**src/rtl/pbit_pkg.sv**
```systemverilog
// Shared types and fixed-point helpers for the probabilistic-bit node.
package pbit_pkg;

  typedef enum logic [1:0] {IDLE, ACCUM, SCALE, SAMPLE} state_t;

  localparam logic [15:0] LFSR_TAPS = 16'hB400;

  // Clamp a signed value into the two's-complement range of a w-bit word.
  function automatic logic signed [63:0] sat_to_width(input logic signed [63:0] v,
                                                      input int w);
    logic signed [63:0] hi;
    logic signed [63:0] lo;
    hi = (64'sd1 <<< (w - 1)) - 64'sd1;
    lo = -(64'sd1 <<< (w - 1));
    if (v > hi) return hi;
    if (v < lo) return lo;
    return v;
  endfunction

  // 0.5 + x/4 clamped to [0,1], returned as a 16-bit probability; exactly 1.0 maps to 0xFFFF.
  function automatic logic [15:0] hard_sigmoid(input logic signed [63:0] x, input int frac);
    logic signed [63:0] one;
    logic signed [63:0] p;
    one = 64'sd1 <<< frac;
    p   = (one >>> 1) + (x >>> 2);
    if (p <= 64'sd0) return 16'h0000;
    if (p >= one) return 16'hFFFF;
    return 16'(p <<< (16 - frac));
  endfunction

endpackage

```
**src/rtl/pbit_node_seq_lfsr.sv**
```systemverilog
// 16-bit right-shifting Galois LFSR; load beats step, a zero seed falls back to SEED.
module pbit_lfsr16
  import pbit_pkg::*;
#(
  parameter logic [15:0] SEED = 16'hACE1
) (
  input  logic        clk,
  input  logic        rst,
  input  logic        step,
  input  logic        load,
  input  logic [15:0] seed,
  output logic [15:0] rnd
);

  always_ff @(posedge clk) begin
    if (rst) begin
      rnd <= SEED;
    end else if (load) begin
      rnd <= (seed == 16'h0000) ? SEED : seed;
    end else if (step) begin
      rnd <= (rnd >> 1) ^ (rnd[0] ? LFSR_TAPS : 16'h0000);
    end
  end

endmodule

```
**src/rtl/pbit_node_seq.sv**
```systemverilog
// Probabilistic-bit node: serial MAC of the local field, beta scaling, hard sigmoid, LFSR sample.
// start accepted only in IDLE; done pulses N_NEIGH+2 cycles after acceptance, starts while busy are dropped.
module pbit_node_seq
  import pbit_pkg::*;
#(
  parameter int          WIDTH     = 16,
  parameter int          FRAC      = 12,
  parameter int          N_NEIGH   = 8,
  parameter logic [15:0] LFSR_SEED = 16'hACE1
) (
  input  logic                       clk,
  input  logic                       rst,
  input  logic                       start,
  input  logic                       det_mode,
  input  logic [2:0]                 beta_shift,
  input  logic [N_NEIGH-1:0]         neighbours,
  input  logic [N_NEIGH*WIDTH-1:0]   weights,
  input  logic signed [WIDTH-1:0]    bias,
  input  logic                       seed_we,
  input  logic [15:0]                seed_in,
  output logic                       busy,
  output logic                       done,
  output logic                       node,
  output logic [15:0]                prob,
  output logic signed [WIDTH-1:0]    field
);

  localparam int AW = WIDTH + $clog2(N_NEIGH) + 1;
  localparam int IW = (N_NEIGH > 1) ? $clog2(N_NEIGH) : 1;

  state_t                    state;
  logic signed [AW-1:0]      acc;
  logic [IW-1:0]             idx;
  logic [N_NEIGH-1:0]        neigh_q;
  logic [N_NEIGH*WIDTH-1:0]  weights_q;
  logic [2:0]                beta_q;
  logic                      det_q;

  logic [15:0]               rnd;
  logic                      lfsr_step;
  logic                      lfsr_load;
  logic signed [WIDTH-1:0]   w_cur;
  logic signed [63:0]        acc_ext;
  logic signed [63:0]        f_sat;
  logic signed [63:0]        x_sat;

  assign w_cur   = weights_q[int'(idx) * WIDTH +: WIDTH];
  assign acc_ext = 64'(acc);
  assign f_sat   = sat_to_width(acc_ext, WIDTH);
  assign x_sat   = sat_to_width(f_sat <<< beta_q, WIDTH);

  // The random draw is consumed only by stochastic samples; seeding yields to start.
  assign lfsr_step = (state == SAMPLE) && !det_q;
  assign lfsr_load = (state == IDLE) && seed_we && !start;

  pbit_lfsr16 #(.SEED(LFSR_SEED)) u_lfsr (
    .clk  (clk),
    .rst  (rst),
    .step (lfsr_step),
    .load (lfsr_load),
    .seed (seed_in),
    .rnd  (rnd)
  );

  always_ff @(posedge clk) begin
    if (rst) begin
      state     <= IDLE;
      acc       <= '0;
      idx       <= '0;
      neigh_q   <= '0;
      weights_q <= '0;
      beta_q    <= '0;
      det_q     <= 1'b0;
      busy      <= 1'b0;
      done      <= 1'b0;
      node      <= 1'b0;
      prob      <= 16'h0000;
      field     <= '0;
    end else begin
      done <= 1'b0;
      case (state)
        IDLE: begin
          if (start) begin
            acc       <= AW'(bias);
            idx       <= '0;
            neigh_q   <= neighbours;
            weights_q <= weights;
            beta_q    <= beta_shift;
            det_q     <= det_mode;
            busy      <= 1'b1;
            state     <= ACCUM;
          end
        end
        ACCUM: begin
          if (neigh_q[idx]) acc <= acc + AW'(w_cur);
          idx <= idx + 1'b1;
          if (idx == IW'(N_NEIGH - 1)) state <= SCALE;
        end
        SCALE: begin
          field <= x_sat[WIDTH-1:0];
          prob  <= hard_sigmoid(x_sat, FRAC);
          state <= SAMPLE;
        end
        SAMPLE: begin
          node  <= det_q ? ~field[WIDTH-1] : (rnd <= prob);
          done  <= 1'b1;
          busy  <= 1'b0;
          state <= IDLE;
        end
        default: state <= IDLE;
      endcase
    end
  end

endmodule

```
**config.mk**
```make
export PLATFORM = ihp-sg13g2
export DESIGN_NAME = pbit_node_seq
export DESIGN_NICKNAME = d
export VERILOG_FILES = /design/src/rtl/pbit_pkg.sv /design/src/rtl/pbit_node_seq_lfsr.sv /design/src/rtl/pbit_node_seq.sv
export SDC_FILE = /design/constraint.sdc
export NUM_CORES = 1
export LEC_CHECK = 0
export ABC_CLOCK_PERIOD_IN_PS = 5580
export BUFFER_PORTS_ARGS = -buffer_cell sg13g2_buf_1
export CORE_ASPECT_RATIO = 0.7
export CORE_MARGIN = 25
export CORE_UTILIZATION = 35
export CTS_CLUSTER_SIZE = 8
export DETAILED_ROUTE_END_ITERATION = 12
export GPL_ROUTABILITY_DRIVEN = 0
export REMOVE_ABC_BUFFERS = 1
export SETUP_SLACK_MARGIN = 0.02
export SLEW_MARGIN = 10
export SYNTH_ARGS = -nofsm -noshare
export SYNTH_HDL_FRONTEND = slang
export SYNTH_SLANG_ARGS = --single-unit
```
**constraint.sdc**
```tcl
create_clock -name clk -period 5.58 [get_ports clk]
set_input_delay 0 -clock clk [delete_from_list [all_inputs] [get_ports clk]]
set_output_delay 0 -clock clk [all_outputs]
set_load 0.02 [all_outputs]
```
**ihp-sg13g2_excerpts/config.mk**
```make
# Some lines of ihp-sg13g2/config.mk
# A value set with ?= is a default, which the design's own settings replace.
export DONT_USE_CELLS += \
sg13g2_lgcp_1 \
sg13g2_sighold \
sg13g2_slgcp_1 \
sg13g2_dfrbp_2
export IO_PLACER_V ?= Metal2
export IO_PLACER_H ?= Metal3
export CORE_MARGIN ?= 17.5
export PLACE_DENSITY ?= 0.65
export MIN_ROUTING_LAYER    ?= Metal2
export MAX_ROUTING_LAYER    ?= Metal5
```
**ihp-sg13g2_excerpts/tech.lef**
```lef
# Some lines of ihp-sg13g2/lef/sg13g2_tech.lef
LAYER Metal2
  TYPE ROUTING ;
  DIRECTION VERTICAL ;
  PITCH 0.48 ;
  WIDTH 0.20 ;
END Metal2
LAYER Metal3
  TYPE ROUTING ;
  DIRECTION HORIZONTAL ;
  PITCH 0.42 ;
  WIDTH 0.20 ;
END Metal3
LAYER Metal4
  TYPE ROUTING ;
  DIRECTION VERTICAL ;
  PITCH 0.48 ;
  WIDTH 0.20 ;
END Metal4
LAYER Metal5
  TYPE ROUTING ;
  DIRECTION HORIZONTAL ;
  PITCH 0.42 ;
  WIDTH 0.20 ;
END Metal5
# Some lines of ihp-sg13g2/lef/sg13g2_stdcell.lef
SITE CoreSite
  CLASS CORE ;
  SIZE 0.48 BY 3.78 ;
END CoreSite
```
**ihp-sg13g2_excerpts/setRC.tcl**
```tcl
# Some lines of ihp-sg13g2/setRC.tcl
# Resistance in kohm and capacitance in pF, per um of wire. Final timing uses extracted values instead.
set_layer_rc -layer Metal2 -resistance 2.53519E-03 -capacitance 1.69121E-04
set_layer_rc -layer Metal3 -resistance 1.54329E-03 -capacitance 1.82832E-04
set_layer_rc -layer Metal4 -resistance 6.31424E-04 -capacitance 1.66454E-04
set_layer_rc -layer Metal5 -resistance 6.84051E-04 -capacitance 8.57431E-05
set_wire_rc -signal -resistance 2.07259E-03 -capacitance 1.73072E-04
set_wire_rc -clock -resistance 2.48603E-03 -capacitance 1.44812E-04
```
**ihp-sg13g2_excerpts/cells.lib**
```liberty
/* Parts of the Liberty data used for synthesis and timing (excerpt, values as in the source).
   Cells: for some kinds of gate, the type with the most instances after synthesis of the first run.
   Some cells of the worst setup path after synthesis of the first run are included. Delay tables
   are given for some arcs of that path. Where several tables fit an arc's edges, the slowest sets
   its delay; tables that set no delay on this path are left out. Other cells, attributes and tables
   are omitted. */
/* ihp-sg13g2/lib/sg13g2_stdcell_typ_1p20V_25C.lib */
library (sg13g2_stdcell_typ_1p20V_25C) {
  delay_model : table_lookup;
  capacitive_load_unit (1,pf);
  leakage_power_unit : "1pW";
  time_unit : "1ns";
  voltage_unit : "1V";
  input_threshold_pct_fall : 50;
  input_threshold_pct_rise : 50;
  nom_temperature : 25;
  nom_voltage : 1.2;
  output_threshold_pct_fall : 50;
  output_threshold_pct_rise : 50;
  slew_lower_threshold_pct_fall : 20;
  slew_lower_threshold_pct_rise : 20;
  slew_upper_threshold_pct_fall : 80;
  slew_upper_threshold_pct_rise : 80;
  operating_conditions (sg13g2_stdcell_typ_1p20V_25C) {
    process : 1;
    temperature : 25;
    voltage : 1.2;
  }
  lu_table_template (TIMING_DELAY_7x7ds1) {
    variable_1 : input_net_transition;
    variable_2 : total_output_net_capacitance;
  }
  cell (sg13g2_a21oi_1) {
    area : 9.072;
    cell_leakage_power : 114.477;
    pin (Y) {
      direction : "output";
      function : "!((A1*A2)+B1)";
      max_capacitance : 0.3;
    }
    pin (A1) {
      direction : "input";
      capacitance : 0.00301392;
      rise_capacitance : 0.00298592;
      fall_capacitance : 0.00304192;
    }
    pin (A2) {
      direction : "input";
      capacitance : 0.00304949;
      rise_capacitance : 0.00309582;
      fall_capacitance : 0.00300316;
    }
    pin (B1) {
      direction : "input";
      capacitance : 0.00287829;
      rise_capacitance : 0.0029488;
      fall_capacitance : 0.00280779;
    }
  }
  cell (sg13g2_buf_4) {
    area : 14.5152;
    pin (X) {
      direction : "output";
      function : "A";
      max_capacitance : 1.2;
      timing () {
        related_pin : "A";
        timing_sense : positive_unate;
        timing_type : combinational;
        cell_fall (TIMING_DELAY_7x7ds1) {
          index_1 ("0.0186, 0.0966, 0.174, 0.3294, 0.6408, 1.263, 2.5074");
          index_2 ("0.001, 0.0936, 0.156, 0.2592, 0.432, 0.72, 1.2");
          values ( \
            "0.0624446, 0.126646, 0.162059, 0.219971, 0.3164, 0.47678, 0.744084", \
            "0.0998451, 0.165055, 0.200625, 0.258456, 0.354944, 0.515315, 0.782426", \
            "0.124525, 0.191821, 0.227359, 0.285247, 0.381483, 0.541902, 0.809068", \
            "0.159644, 0.231784, 0.267445, 0.325087, 0.421314, 0.581694, 0.848629", \
            "0.206049, 0.287523, 0.324136, 0.381138, 0.476863, 0.636349, 0.903047", \
            "0.260422, 0.356317, 0.393672, 0.451581, 0.546171, 0.704788, 0.970741", \
            "0.316414, 0.433542, 0.476436, 0.536923, 0.632485, 0.792146, 1.05667" \
          );
        }
      }
    }
    pin (A) {
      direction : "input";
      capacitance : 0.00370215;
      rise_capacitance : 0.0038592;
      fall_capacitance : 0.00354511;
    }
  }
  cell (sg13g2_dfrbpq_1) {
    area : 48.9888;
    cell_leakage_power : 510.516;
    pin (Q) {
      direction : "output";
      function : "IQ";
      max_capacitance : 0.3;
    }
    pin (CLK) {
      direction : "input";
      capacitance : 0.00276968;
      rise_capacitance : 0.00296935;
      fall_capacitance : 0.00253673;
    }
    pin (D) {
      direction : "input";
      capacitance : 0.00141962;
      rise_capacitance : 0.00140953;
      fall_capacitance : 0.00142972;
    }
    pin (RESET_B) {
      direction : "input";
      capacitance : 0.00508666;
      rise_capacitance : 0.00509659;
      fall_capacitance : 0.00507838;
    }
    ff (IQ,IQN) {
      clear : "RESET_B'";
      clocked_on : "CLK";
      next_state : "D";
    }
  }
  cell (sg13g2_mux2_1) {
    area : 18.144;
    pin (X) {
      direction : "output";
      function : "(!S*A0)+(S*A1)";
      max_capacitance : 0.3;
      timing () {
        related_pin : "S";
        timing_sense : negative_unate;
        timing_type : combinational;
        when : "(A0 * !A1)";
        cell_fall (TIMING_DELAY_7x7ds1) {
          index_1 ("0.0186, 0.0966, 0.174, 0.3294, 0.6408, 1.263, 2.5074");
          index_2 ("0.001, 0.0234, 0.039, 0.0648, 0.108, 0.18, 0.3");
          values ( \
            "0.138607, 0.204684, 0.240811, 0.299048, 0.395457, 0.555442, 0.821987", \
            "0.171992, 0.237997, 0.274246, 0.332492, 0.428918, 0.58914, 0.855724", \
            "0.193266, 0.259153, 0.295551, 0.353757, 0.450214, 0.610351, 0.876965", \
            "0.223782, 0.289763, 0.326061, 0.384371, 0.480781, 0.640974, 0.90745", \
            "0.268417, 0.334422, 0.370815, 0.429111, 0.525507, 0.685743, 0.952196", \
            "0.330238, 0.396961, 0.433315, 0.491585, 0.588106, 0.748273, 1.01484", \
            "0.412935, 0.481315, 0.517845, 0.576458, 0.672935, 0.833431, 1.0999" \
          );
        }
      }
    }
    pin (A0) {
      direction : "input";
      capacitance : 0.00278055;
      rise_capacitance : 0.00282301;
      fall_capacitance : 0.00273808;
    }
    pin (A1) {
      direction : "input";
      capacitance : 0.00288461;
      rise_capacitance : 0.0029269;
      fall_capacitance : 0.00284232;
    }
    pin (S) {
      direction : "input";
      capacitance : 0.00505031;
      rise_capacitance : 0.00509659;
      fall_capacitance : 0.00500403;
    }
  }
  cell (sg13g2_nand2_1) {
    area : 7.2576;
    cell_leakage_power : 81.2456;
    pin (Y) {
      direction : "output";
      function : "!(A*B)";
      max_capacitance : 0.3;
    }
    pin (A) {
      direction : "input";
      capacitance : 0.00288593;
      rise_capacitance : 0.00292764;
      fall_capacitance : 0.00284422;
    }
    pin (B) {
      direction : "input";
      capacitance : 0.00297812;
      rise_capacitance : 0.00309603;
      fall_capacitance : 0.0028602;
    }
  }
}
```
## Yosys cells after proc, flatten, opt, wreduce, memory -nomap -nowiden

Cells that the tools add are included.

- Bits in registers: 216
- Input bits: 176
- Output and inout bits: 35
- Word-level logic and storage cells: 93

- $add $sub $neg: 3
- $lt $le $gt $ge: 8
- Eq/ne operators: 7
- Shifts and indexed selects: 2
- Mux-type cells: 43
- Bitwise logic cells: 2
- Reduce and logical (&&, ||, !) cells: 15

Operator list:

| kind | number |
|---|---|
| 2-to-1 mux 64 bit | 8 |
| 2-to-1 mux 16 bit | 8 |
| indexed part select 128 x 8 -> 16 bit | 1 |
| > comparator 64 x 16 -> 1 bit (second input constant) | 1 |
| less-than comparator 64 x 16 -> 1 bit (second input constant) | 1 |
| <<< shifter 64 x 3 -> 64 bit | 1 |
| adder 13 x 62 -> 63 bit (first input constant) | 1 |
| >= comparator 63 x 14 -> 1 bit (second input constant) | 1 |
| <= comparator 63 x 1 -> 1 bit (second input constant) | 1 |
| 2-to-1 mux 20 bit | 2 |
| one-hot mux 20 bit (2 select lines) | 1 |
| adder 20 x 16 -> 20 bit | 1 |
| > comparator 20 x 16 -> 1 bit (second input constant) | 1 |
| less-than comparator 20 x 16 -> 1 bit (second input constant) | 1 |
| 2-to-1 mux 1 bit | 17 |
| <= comparator 16 bit | 1 |
| logical NOT 16 bit | 1 |
| XOR 15 x 16 -> 16 bit | 1 |
| one-hot mux 2 bit (4 select lines) | 1 |
| AND reduction 2 bit | 4 |
| inequality test 2 bit (second input constant) | 3 |
| one-hot mux 3 bit (2 select lines) | 1 |
| nonzero test 2 bit | 3 |
| == test 2 bit (second input constant) | 2 |
| other kinds (13) | 17 |

## Longest topological paths before layout

Gate-level depths: netlist of the first run.

- Depth after elaboration: 21
- Depth in mapped cells: 16
- Gate-level depth less buffers: 11

## By module

Synthesis of the first run repeated with hierarchy kept, for this count alone.

- Cell total of the unflattened synthesis: 1375
- Area total of the unflattened synthesis: 22432.6 µm²

By module, submodules not included:

| module | instances | cells each | area an instance (µm²) | seq. area each (µm²) |
|---|---|---|---|---|
| pbit_node_seq | 1 | 1274 | 20740.1 | 9650.8 |
| pbit_lfsr16 | 1 | 101 | 1692.5 | 783.8 |

## Least setup slack after synthesis of the first run

OpenSTA, ideal clock, no wires.

- Path kind: flip-flop to flip-flop
- Start: reg idx[0]
- End: reg acc[18]
- Setup time: 125 ps
- Data arrival time: 1952 ps
- Required time: 5455 ps
- Path slack: 3503 ps
- Stages on the path, launching flop included: 17
- Buffers on the path: 5
- Clock period less this slack: 2077 ps
- Path through: dfrbpq_1 > buf_8 > buf_16 > mux4_1 > mux2_1 > buf_4 > xnor2_1 > nor4_2 > o21ai_1 > o21ai_1 > buf_4 > a21oi_2 > or4_1 > buf_4 > mux2_1 > mux2_1 > a21oi_2

- Longest elaborated chain between the ends: 4
- Elaborated cells between the ends (all ways): 8
- Those cells by class: add/sub: 1; eq/ne: 1; shift: 1; mux: 4; reduce/logical: 1

RTL lines:

| item | RTL line | text |
|---|---|---|
| start, declared | pbit_node_seq.sv:33 | `logic [IW-1:0] idx;` |
| start signal, assigned | pbit_node_seq.sv:96 | `idx <= idx + 1'b1;` |
| indexed part select 128 x 8 -> 16 bit or binary-select mux 1 bit (select 3 bit) (tied branches) | pbit_node_seq.sv:47, pbit_node_seq.sv:95 |  |
| adder 20 x 16 -> 20 bit or 2-to-1 mux 1 bit (tied branches) | pbit_node_seq.sv:95 | `if (neigh_q[idx]) acc <= acc + AW'(w_cur);` |
| 2-to-1 mux 20 bit or inequality test 2 bit (tied branches) | - |  |
| one-hot mux 20 bit (2 select lines) or AND reduction 3 bit (tied branches) | - |  |
| end signal, assigned | pbit_node_seq.sv:84 | `acc <= AW'(bias);` |
| end signal, assigned | pbit_node_seq.sv:95 |  |
| end, declared | pbit_node_seq.sv:32 | `logic signed [AW-1:0] acc;` |

Several ways; a longest one is shown, not always the timed one. The select of a mux whose other input is x is not followed.
A chain may end at the register's enable or synchronous reset.

## Worst setup path in the final report of the first run

- Start: reg idx[0]
- End: reg acc[17]

Same word-level chain as after synthesis.

## The excerpt's cells in the synthesized netlist of the first run

Instances and area:

| cell | number | area (µm²) |
|---|---|---|
| nand2_1 | 366 | 2656.3 |
| a21oi_1 | 221 | 2004.9 |
| dfrbpq_1 | 213 | 10434.6 |
| mux2_1 | 32 | 580.6 |
| buf_4 | 11 | 159.7 |
| other types (33) | 597 | 6875.7 |
| total | 1440 | 22711.8 |

## Slew, load and delay along the worst setup path after synthesis of the first run

OpenSTA, ideal clock, no wires.

- Path kind: flip-flop to flip-flop
- Launch clock arrival: 0.0000 ns

Arc by arc:

| cell | pins | edge in and out | input slew (ns) | fanout | load (pF) | cell delay (ns) |
|---|---|---|---|---|---|---|
| dfrbpq_1 | CLK -> Q | rise -> rise | 0.0000 | 1 | 0.0087 | 0.1698 |
| buf_8 | A -> X | rise -> rise | 0.0467 | 3 | 0.0445 | 0.0866 |
| buf_16 | A -> X | rise -> rise | 0.0365 | 10 | 0.0983 | 0.0840 |
| mux4_1 | S0 -> X | rise -> fall | 0.0388 | 1 | 0.0028 | 0.2118 |
| mux2_1 | A1 -> X | fall -> fall | 0.0380 | 1 | 0.0036 | 0.1134 |
| buf_4 | A -> X | fall -> fall | 0.0372 | 7 | 0.0206 | 0.0850 |
| xnor2_1 | B -> Y | fall -> fall | 0.0312 | 1 | 0.0056 | 0.0961 |
| nor4_2 | C -> Y | fall -> rise | 0.0622 | 2 | 0.0064 | 0.1372 |
| o21ai_1 | B1 -> Y | rise -> fall | 0.1187 | 1 | 0.0033 | 0.0667 |
| o21ai_1 | A1 -> Y | fall -> rise | 0.0495 | 1 | 0.0039 | 0.0983 |
| buf_4 | A -> X | rise -> rise | 0.0879 | 9 | 0.0330 | 0.1344 |
| a21oi_2 | B1 -> Y | rise -> fall | 0.0517 | 1 | 0.0025 | 0.0304 |
| or4_1 | B -> X | fall -> fall | 0.0324 | 1 | 0.0036 | 0.1959 |
| buf_4 | A -> X | fall -> fall | 0.0439 | 5 | 0.0256 | 0.0917 |
| mux2_1 | S -> X | fall -> rise | 0.0350 | 1 | 0.0051 | 0.1352 |
| mux2_1 | S -> X | rise -> fall | 0.0433 | 1 | 0.0059 | 0.1635 |
| a21oi_2 | A1 -> Y | fall -> rise | 0.0442 | 1 | 0.0014 | 0.0520 |

- Data arrival time: 1.9521 ns
- Required time: 5.4548 ns
- Path slack: 3.5027 ns

==> results of run 1 <==
==> layer usage <==
layer	wire length (µm)	track usage (%)	vias up
Metal1	-	-	6192
Metal2	29000	18.3	5207
Metal3	26300	13.2	221
Metal4	1400	0.132	0
Metal5	0	0	-
==> synth_stat cells, types with 14 or more instances <==
library cell and n:
dfrbpq_1 213, nor4_1 14, and2_1 18, nor2_1 81, mux2_1 32, a21oi_1 221, nand3_1 28, a22oi_1 24
a221oi_1 18, xnor2_1 16, nand2_1 366, nor2b_1 17, nand2b_1 15, inv_1 27, buf_1 107, mux4_1 42
o21ai_1 91
==> area by class of cell <==
type,count,area (µm²)
fill,3732,33500
multi-input combinational,1063,10900
sequential,213,10400
timing repair buffer,512,5170
tie,213,1550
clock buffer,34,1520
inverter,28,154
==> cells by family after synthesis <==
logic type	synth area share [%]
AOI/OAI and AO/OA	15.8
other	0.0320
DFF	45.9
muxes	9.87
buffers and inverters	6.12
and+or+nand+nor	20.8
xor gates and xnor gates	1.47
==> worst max-delay path: stages, from the launching register on <==
cell and delay (ps):
dfrbpq_1 390, buf_1 290, buf_1 290, mux4_1 290
mux2_1 200, xnor2_1 140, nor4_2 160, o21ai_1 90
o21ai_1 310, a21oi_2 70, or4_1 330, mux2_1 180
mux2_1 170, a21oi_2 60
==> stage by stage <==
stage / cells / power, mW / instance area (µm²)
final: 2063 / 4.05 / 29700
after global routing: 2063 / 4.18 / 29700
after CTS: 2063 / 4.06 / 29700
after detailed placement: 1869 / 2.65 / 25600
after global placement: 1869 / 2.64 / 25600
after floorplan: 1517 / 2.50 / 23000
==> worst min path at each step <==
stage,cells after the start,end,startpoint,slack [ps]
floorplan,1,acc[16],rst,50
global placement,3,weights_q[113],weights[113],170
detailed placement,3,neigh_q[3],neighbours[3],170
CTS,3,acc[5],bias[5],10
global route,3,acc[5],bias[5],20
finish,3,acc[5],bias[5],40
==> registers in the layout (all words and copies together), names as in the netlist, 3 cells and up <==
name and flops:
acc 20, beta_q 3, field 16, idx 3, neigh_q 8, prob 13
u_lfsr.rnd 16, weights_q 128
==> power groups by stage <==
stage	Combinational, mW	Clock, mW	Sequential [mW]
CTS	0.501	1.36	2.20
finish	0.506	1.34	2.20
global route	0.558	1.41	2.21
detailed placement	0.430	0	2.22
floorplan	0.287	0	2.21
global placement	0.422	0	2.22
==> results.sh, run 1 <==
export IMPL_run_status="complete, no violations"
export IMPL_dp_hpwl_mm=44.9
export IMPL_drv_cap=0
export IMPL_post_drt_via_cell_ratio=5.63
export IMPL_vias=11600
export IMPL_p_comb_share_pct=12.5
export IMPL_cts_resized=0
export IMPL_r2r_cells=13
export IMPL_antenna_left=0
export IMPL_grt_overflow=0
export IMPL_num_io_pins=211
export IMPL_drtIter0Drc=556
export IMPL_clockPowerShare_pct=33.1
export IMPL_drtPass1Iterations=5
export IMPL_holdWs_ps=41.8
export IMPL_antenna_found_initial=0
export IMPL_yosysTopAreaCellShare_pct=45.9
export IMPL_cp_start_kind="flip-flop"
export IMPL_die_area_mm2=0.0933
export IMPL_setup_worst_path_end="acc[17]"
export IMPL_ctsLongestPathBuffers=3
export IMPL_cts_tree="done"
export IMPL_share_seq_of_total_power_pct=54.4
export IMPL_switchingPower_mw=0.772
export IMPL_synth_seq_area_share_pct=45.9
export IMPL_avgRoutedWirePerCell_um=27.5
export IMPL_fp_dieW_um=354
export IMPL_hold_viol_final=0
export IMPL_crit_start="idx[0]"
export IMPL_clock_sinks=213
export IMPL_max_freq_mhz=321
export IMPL_drv_fanout=0
export IMPL_yosys_warnings=1
export IMPL_power_density_mw_per_mm2=136
export IMPL_nets=2239
export IMPL_clk_latency_ps=250
export IMPL_yosysTopAreaCell="dfrbpq_1"
export IMPL_die_h_um=263
export IMPL_irDropWorstVdd_mv=3.53
export IMPL_nWellTaps=0
export IMPL_final_util_pct=47.0
export IMPL_internal_power_mw=3.27
export IMPL_final_common_cell="nand2_1"
export IMPL_setup_viol=0
export IMPL_clock_skew_ps=6.28
export IMPL_critPathMaxFanout=8
export IMPL_slew_headroom_pct=72.6
export IMPL_critical_path_class="reg2reg"
export IMPL_synth_flop_cell="dfrbpq_1"
export IMPL_io_buffers=210
export IMPL_grt_pass1_wl_mm=86.2
export IMPL_syn_area_mm2=0.0227
export IMPL_start_util_pct=36.0
export IMPL_rrSetupSlack_ps=2460
export IMPL_synth_cell_types=38
export IMPL_clockRootBuffer="buf_16"
export IMPL_synth_area_per_cell_um2=15.8
export IMPL_hold_class="in2reg"
export IMPL_fin_crit_ps=3120
export IMPL_worst_slack_ps=2460
export IMPL_finalCritPeriodShare_pct=55.9
export IMPL_clk_pin_slew_ps=30
export IMPL_r2r_start="idx[0]"
export IMPL_totalWireLength_mm=56.7
export IMPL_rsz0062_at_grt="no"
export IMPL_final_layout_size_suffix_gt1_share_pct=2.42
export IMPL_htreeDepth=2
export IMPL_pre_cts_ws_ps=2410
export IMPL_layout_common_cells="nand2_1, buf_1, a21oi_1"
export IMPL_syn_to_final_growth_pct=30.8
export IMPL_rows=55
export IMPL_required_ps=5710
export IMPL_grt_usage_pct=7.79
export IMPL_core_mm2=0.0632
export IMPL_critPathArrivalTime_ps=3240
export IMPL_tightest_slew_ps=687
export IMPL_remaining_drc_errors=0
export IMPL_p_sw_share_pct=19.1
export IMPL_tns_ps=0
export IMPL_antenna_cells=0
export IMPL_cts_setup_buffers=0
export IMPL_slew_viol_final=0
export IMPL_ys_ff_latch=213
export IMPL_cts_buffers=32
export IMPL_reg2reg_to="acc[17]"
export IMPL_p_leak_nw=2260
export IMPL_grt_pass1_vias=12300
export IMPL_yosys_top_cells_area="dfrbpq_1, nand2_1, a21oi_1, mux4_1, o21ai_1"
export IMPL_ctsHoldBuffers=160
export IMPL_endpoint_kind="flip-flop"
export IMPL_grt_max_degree=9
export IMPL_synthCells=1440
No activity file was read; power rests on OpenSTA's default activity.
==> run 2, diff against run 1 <==
Settings changed: ABC_CLOCK_PERIOD_IN_PS 5580 to 2990.
Clock period 5.58 ns to 2.99 ns, I/O delays scaled along.
==> run 2 against run 1 <==
Net effect:
- setup slack worse by 2200 ps
- hold slack worse by 1.7 ps
- combinational power is 88% higher
- non-clock buffer count is 17 higher
- via count is 1.6% higher
- critical path depth is 1 higher
- wire length is 0.77% lower
- total power is 87% higher
- clock skew hardly changed
- design area is 0.54% higher
- critical endpoint is now acc[16]
- largest cell class unchanged
==> results.sh, run 2 (same netlist as run 1, synthesis figures left out) <==
export IMPL_run_status="complete, no violations"
export IMPL_htreeDepth=2
export IMPL_drtPass1Iterations=5
export IMPL_critPathArrivalTime_ps=2820
export IMPL_syn_to_final_growth_pct=31.5
export IMPL_switchingPower_mw=1.45
export IMPL_share_seq_of_total_power_pct=54.3
export IMPL_metal3WireLength_mm=26.3
export IMPL_layout_common_cells="nand2_1, buf_1, a21oi_1"
export IMPL_cp_start_kind="flip-flop"
export IMPL_crit_top_cell="mux2_1"
export IMPL_avgRoutedWirePerCell_um=27.0
export IMPL_critical_path_class="reg2reg"
export IMPL_grt_pass1_wl_mm=84.9
export IMPL_clockPowerShare_pct=33.1
export IMPL_nets=2256
export IMPL_reg_top3="weights_q: 128 flops, acc: 20 flops"
export IMPL_final_layout_size_suffix_gt1_share_pct=2.84
export IMPL_max_freq_mhz=372
export IMPL_clockRootBuffer="buf_16"
export IMPL_slew_headroom_pct=80.6
export IMPL_wl_metal4_mm=1.19
export IMPL_cts_tree="done"
export IMPL_antenna_cells=0
export IMPL_drv_cap=0
export IMPL_endpoint_kind="flip-flop"
export IMPL_finalCritPeriodShare_pct=90.0
export IMPL_slowest_stage="dfrbpq_1"
export IMPL_totalWireLength_mm=56.2
export IMPL_wl_metal2_mm=28.7
export IMPL_tightest_slew_ps=488
export IMPL_tns_ps=0
export IMPL_hold_viol_final=0
export IMPL_fin_crit_ps=2690
export IMPL_power_density_mw_per_mm2=253
export IMPL_grt_pass1_vias=12300
export IMPL_setup_viol=0
export IMPL_grt_max_degree=9
export IMPL_required_ps=3120
export IMPL_multi_input_area_mm2=0.0109
export IMPL_ctsLongestPathBuffers=3
export IMPL_post_drt_via_cell_ratio=5.67
export IMPL_regArea_mm2=0.0104
export IMPL_rows=55
export IMPL_slew_viol_final=0
export IMPL_dp_cells=1883
export IMPL_remaining_drc_errors=0
export IMPL_cpPeakStageDelay_ps=340
export IMPL_clk_latency_ps=250
export IMPL_regMostFlops="weights_q"
export IMPL_clock_sinks=213
export IMPL_io_buffers=210
export IMPL_irDropWorstVdd_mv=6.38
export IMPL_die_h_um=263
export IMPL_nFillCells=3694
export IMPL_fp_dieW_um=354
export IMPL_grt_usage_pct=7.63
export IMPL_largest_reg_flops=128
export IMPL_internal_power_mw=6.11
export IMPL_die_area_mm2=0.0933
export IMPL_holdWs_ps=40.2
export IMPL_clk_pin_slew_ps=30
export IMPL_critPathMaxFanout=8
export IMPL_stdcell_count=2080
export IMPL_start_util_pct=36.0
export IMPL_antenna_left=0
export IMPL_grt_overflow=0
export IMPL_hold_class="in2reg"
export IMPL_nWellTaps=0
export IMPL_p_comb_share_pct=12.6
export IMPL_dp_hpwl_mm=44.9
export IMPL_cp_cell_sequence="buf_8 > buf_2 > buf_1 > mux4_1 > mux2_1 > nor2_1 > a21oi_1 > o21ai_1 > nand3_1 > a221oi_1 > or4_1 > mux2_1 > mux2_1 > a21oi_2"
export IMPL_drtIter0Drc=614
export IMPL_clock_skew_ps=5.80
export IMPL_critPathTopFamily="multiplexers"
export IMPL_final_common_cell="nand2_1"
export IMPL_core_mm2=0.0632
export IMPL_num_io_pins=211
export IMPL_rsz0062_at_grt="no"
export IMPL_p_leak_nw=2260
export IMPL_p_sw_share_pct=19.1
export IMPL_cts_buffers=32
export IMPL_drv_fanout=0
export IMPL_timing_critical_path_buf_inv=3
export IMPL_antenna_found_initial=0
export IMPL_vias=11800
run 2: changes by cell type in the layout (fill, tap and decap cells not counted), sizes merged:
cell  change
buf      +17
run 2: power groups by stage:
stage                     logic (mW)  registers (mW)  clock network, mW
after floorplan                0.535            4.13                  0
after CTS                      0.943            4.11               2.52
after global placement         0.796            4.14                  0
after global routing            1.05            4.12               2.63
after detailed placement       0.812            4.14                  0
final                          0.952            4.11               2.50
run 2: path summary, 6_finish.rpt:
kind	start	end	slack, ps	cells past startpoint
min reg2reg	weights_q[117]	weights_q[117]	300	2
min	bias[3]	acc[3]	40	3
max reg2reg	idx[0]	acc[16]	300	14
max	idx[0]	acc[16]	300	14
run 2: cell type report:
class | count | area share (%)
Clock buffer | 34 | 5.09
Inverter | 28 | 0.516
Multi-Input combinational cell | 1063 | 36.4
Sequential cell | 213 | 34.9
Tie cell | 213 | 5.18
Timing Repair Buffer | 529 | 17.8
run 2: tightest hold or removal path: cells and delay by family:
kind            cells  cell delay [ps]
compound gates      2              170
buf+inv             1               80
run 2: layer usage:
| metal | share of wire, % | track usage [%] |
|---|---|---|
| Metal4 | 2.1 | 0.0500 |
| Metal5 | 0 | 0 |
| Metal2 | 51 | 17.9 |
| Metal3 | 47 | 13.1 |
run 2: timing repair:
action,in CTS,in global routing
gates resized for setup,0,1
hold buffers,160,0
setup buffers,3,0
endpoints found under the hold margin,160,0
pin swaps,1,0
cloned,0,0
setup endpoints to repair,1,4
run 2: metrics by stage:
| stage | cell area [µm²] | power, mW | setup slack, ps | util, % |
|---|---|---|---|---|
| 4_1_cts | 29900 | 7.57 | 166 | 47.3 |
| 2_1_floorplan | 23000 | 4.67 | -254 | - |
| 6_report | 29900 | 7.56 | 299 | 47.3 |
| 3_5_place_dp | 25700 | 4.95 | -24.7 | 40.7 |
| 5_1_grt | 29900 | 7.79 | 125 | 47.3 |
| 3_3_place_gp | 25700 | 4.93 | 401 | 40.7 |
==> run 3, diff against run 2 <==
Settings changed: CTS_BUF_LIST set to sg13g2_buf_2 sg13g2_buf_4 sg13g2_buf_8.
==> run 3 against run 2 <==
Net effect:
- clock power shrank 38%
- wire length is 0.25% lower
- sequential power barely moved
- maximum frequency hardly changed
- register-to-register slack barely moved
- flip-flop and latch count did not move
- non-clock buffer count unchanged
- clock skew is 4.1 ps higher
- count of clock-buffer cells in the layout fell by 1
- sequential share of layout area increased by 0.86 points
- first-iteration DRC count fell by 3.1%
- cell count about the same
==> results.sh, run 3 (same netlist as run 1, synthesis figures left out) <==
export IMPL_run_status="complete, no violations"
export IMPL_share_seq_of_total_power_pct=62.1
export IMPL_largest_reg_flops=128
export IMPL_power_density_mw_per_mm2=227
export IMPL_rows=55
export IMPL_critPathMaxFanout=8
export IMPL_antenna_left=0
export IMPL_die_area_mm2=0.0933
export IMPL_cts_tree="done"
export IMPL_internal_power_mw=5.29
export IMPL_grt_pass1_vias=12300
export IMPL_max_freq_mhz=372
export IMPL_p_sw_share_pct=19.9
export IMPL_p_comb_share_pct=14.4
export IMPL_core_mm2=0.0632
export IMPL_cts_buffers=32
export IMPL_path_depth=14
export IMPL_endpoint_kind="flip-flop"
export IMPL_switchingPower_mw=1.31
export IMPL_final_common_cell="nand2_1"
export IMPL_finalPower_mw=6.61
export IMPL_drtIter0Drc=595
export IMPL_avgRoutedWirePerCell_um=26.9
export IMPL_ctsLongestPathBuffers=3
export IMPL_regArea_mm2=0.0104
export IMPL_antenna_found_initial=0
export IMPL_grt_pass1_wl_mm=84.6
export IMPL_critPathArrivalTime_ps=2840
export IMPL_p_leak_nw=2280
export IMPL_antenna_cells=0
export IMPL_critical_path_class="reg2reg"
export IMPL_io_buffers=210
export IMPL_nFillCells=3763
export IMPL_required_ps=3140
export IMPL_grt_max_degree=9
export IMPL_r2r_cells=14
export IMPL_multi_input_area_mm2=0.0109
export IMPL_hold_class="in2reg"
export IMPL_vias=11800
export IMPL_tightest_slew_ps=487
export IMPL_start_util_pct=36.0
export IMPL_clock_skew_ps=9.90
export IMPL_htreeDepth=2
export IMPL_slew_viol_final=0
export IMPL_drv_fanout=0
export IMPL_cp_start_kind="flip-flop"
export IMPL_totalWireLength_mm=56.1
export IMPL_slowest_stage="dfrbpq_1"
export IMPL_cpPeakStageDelay_ps=340
export IMPL_reg_top3="weights_q: 128 flops, acc: 20 flops"
export IMPL_hold_viol_final=0
export IMPL_irDropWorstVdd_mv=11.7
export IMPL_slew_headroom_pct=80.6
export IMPL_crit_top_cell="mux2_1"
export IMPL_clockPowerShare_pct=23.5
export IMPL_wl_metal4_mm=1.13
export IMPL_dp_hpwl_mm=44.9
export IMPL_layout_common_cells="nand2_1, buf_1, a21oi_1"
export IMPL_die_h_um=263
export IMPL_nets=2256
export IMPL_rsz0062_at_grt="no"
export IMPL_final_layout_size_suffix_gt1_share_pct=2.84
export IMPL_metal3WireLength_mm=26.2
export IMPL_clock_sinks=213
export IMPL_clockRootBuffer="buf_8"
export IMPL_num_io_pins=211
export IMPL_nWellTaps=0
export IMPL_timing_critical_path_buf_inv=3
export IMPL_setup_viol=0
export IMPL_clk_pin_slew_ps=30
export IMPL_fin_crit_ps=2690
export IMPL_syn_to_final_growth_pct=28.3
export IMPL_grt_usage_pct=7.61
export IMPL_cp_cell_sequence="buf_8 > buf_2 > buf_1 > mux4_1 > mux2_1 > nor2_1 > a21oi_1 > o21ai_1 > nand3_1 > a221oi_1 > or4_1 > mux2_1 > mux2_1 > a21oi_2"
export IMPL_wl_metal2_mm=28.7
export IMPL_grt_overflow=0
export IMPL_drtPass1Iterations=5
export IMPL_clk_latency_ps=280
export IMPL_fp_dieW_um=354
export IMPL_drv_cap=0
export IMPL_min_path_cells=3
export IMPL_remaining_drc_errors=0
export IMPL_post_drt_via_cell_ratio=5.66
export IMPL_final_util_pct=46.1
export IMPL_critPathTopFamily="multiplexers"
export IMPL_finalCritPeriodShare_pct=90.0
export IMPL_regMostFlops="weights_q"
## run 3: changes by cell type in the layout (fill, tap and decap cells not counted)
cell           previous run  this run
buf_16                   33         0
buf_1                   360       359
buf_8                     2        34
inv_1                    27        28
inv_2                     1         2
dlygate4sd3_1           160       161
## run 3: per-stage QoR
step | area [µm²] | std cells | TNS [ps] | worst slack, ps | hold WS, ps
3_5_place_dp | 25700 | 1883 | -24.7 | -24.7 | 169
6_report | 29100 | 2081 | 0 | 299 | 14.2
5_1_grt | 29100 | 2081 | 0 | 119 | 9.01
4_1_cts | 29100 | 2081 | 0 | 159 | 1.40
3_3_place_gp | 25700 | 1882 | 0 | 401 | 172
2_1_floorplan | 23000 | 1517 | -1290 | -254 | 49.9
## run 3: cell type report
cell class | instances | share of cell area [%]
multi-input combinational | 1063 | 37.3
sequential | 213 | 35.8
timing repair buffer | 529 | 18.3
tie | 213 | 5.30
clock buffer | 33 | 2.67
inverter | 28 | 0.529
clock inverter | 2 | 0.0436
## run 3: per-layer routing
metal / vias to the layer above / GRT usage [%] / part of all wire, %
Metal5: - / 0 / 0
Metal3: 224 / 13.1 / 47
Metal2: 5320 / 17.8 / 51
Metal1: 6234 / - / -
Metal4: 0 / 0.0273 / 2.0
## run 3: worst register-to-register path: cells and delay by family, from the launching register on
| family | cells | stage delay, ps |
|---|---|---|
| compound gates | 4 | 420 |
| buf+inv | 3 | 500 |
| flops | 1 | 340 |
| mux | 4 | 800 |
| simple gates | 3 | 500 |
## run 3: repair_timing
item	4_1_cts	5_1_grt
setup buffers	2	0
pin swaps	1	0
hold endpoints to repair	161	0
endpoints found under the setup margin	1	5
hold buffers	161	0
gates resized for setup	0	1
## run 3: worst paths after layout
path                                     start        endpoint  slack (ps)
worst max-delay path                    idx[0]         acc[17]         300
worst min-delay path                   bias[6]          acc[6]          10
worst max register to register          idx[0]         acc[17]         300
worst min register to register  weights_q[117]  weights_q[117]         300
## run 3: power by group through the flow
stage	Combinational [mW]	Clock, mW	Sequential (mW)
after floorplan	0.535	0	4.13
after global placement	0.796	0	4.14
after detailed placement	0.812	0	4.14
after CTS	0.943	1.58	4.10
after global routing	1.05	1.68	4.11
final	0.952	1.55	4.10
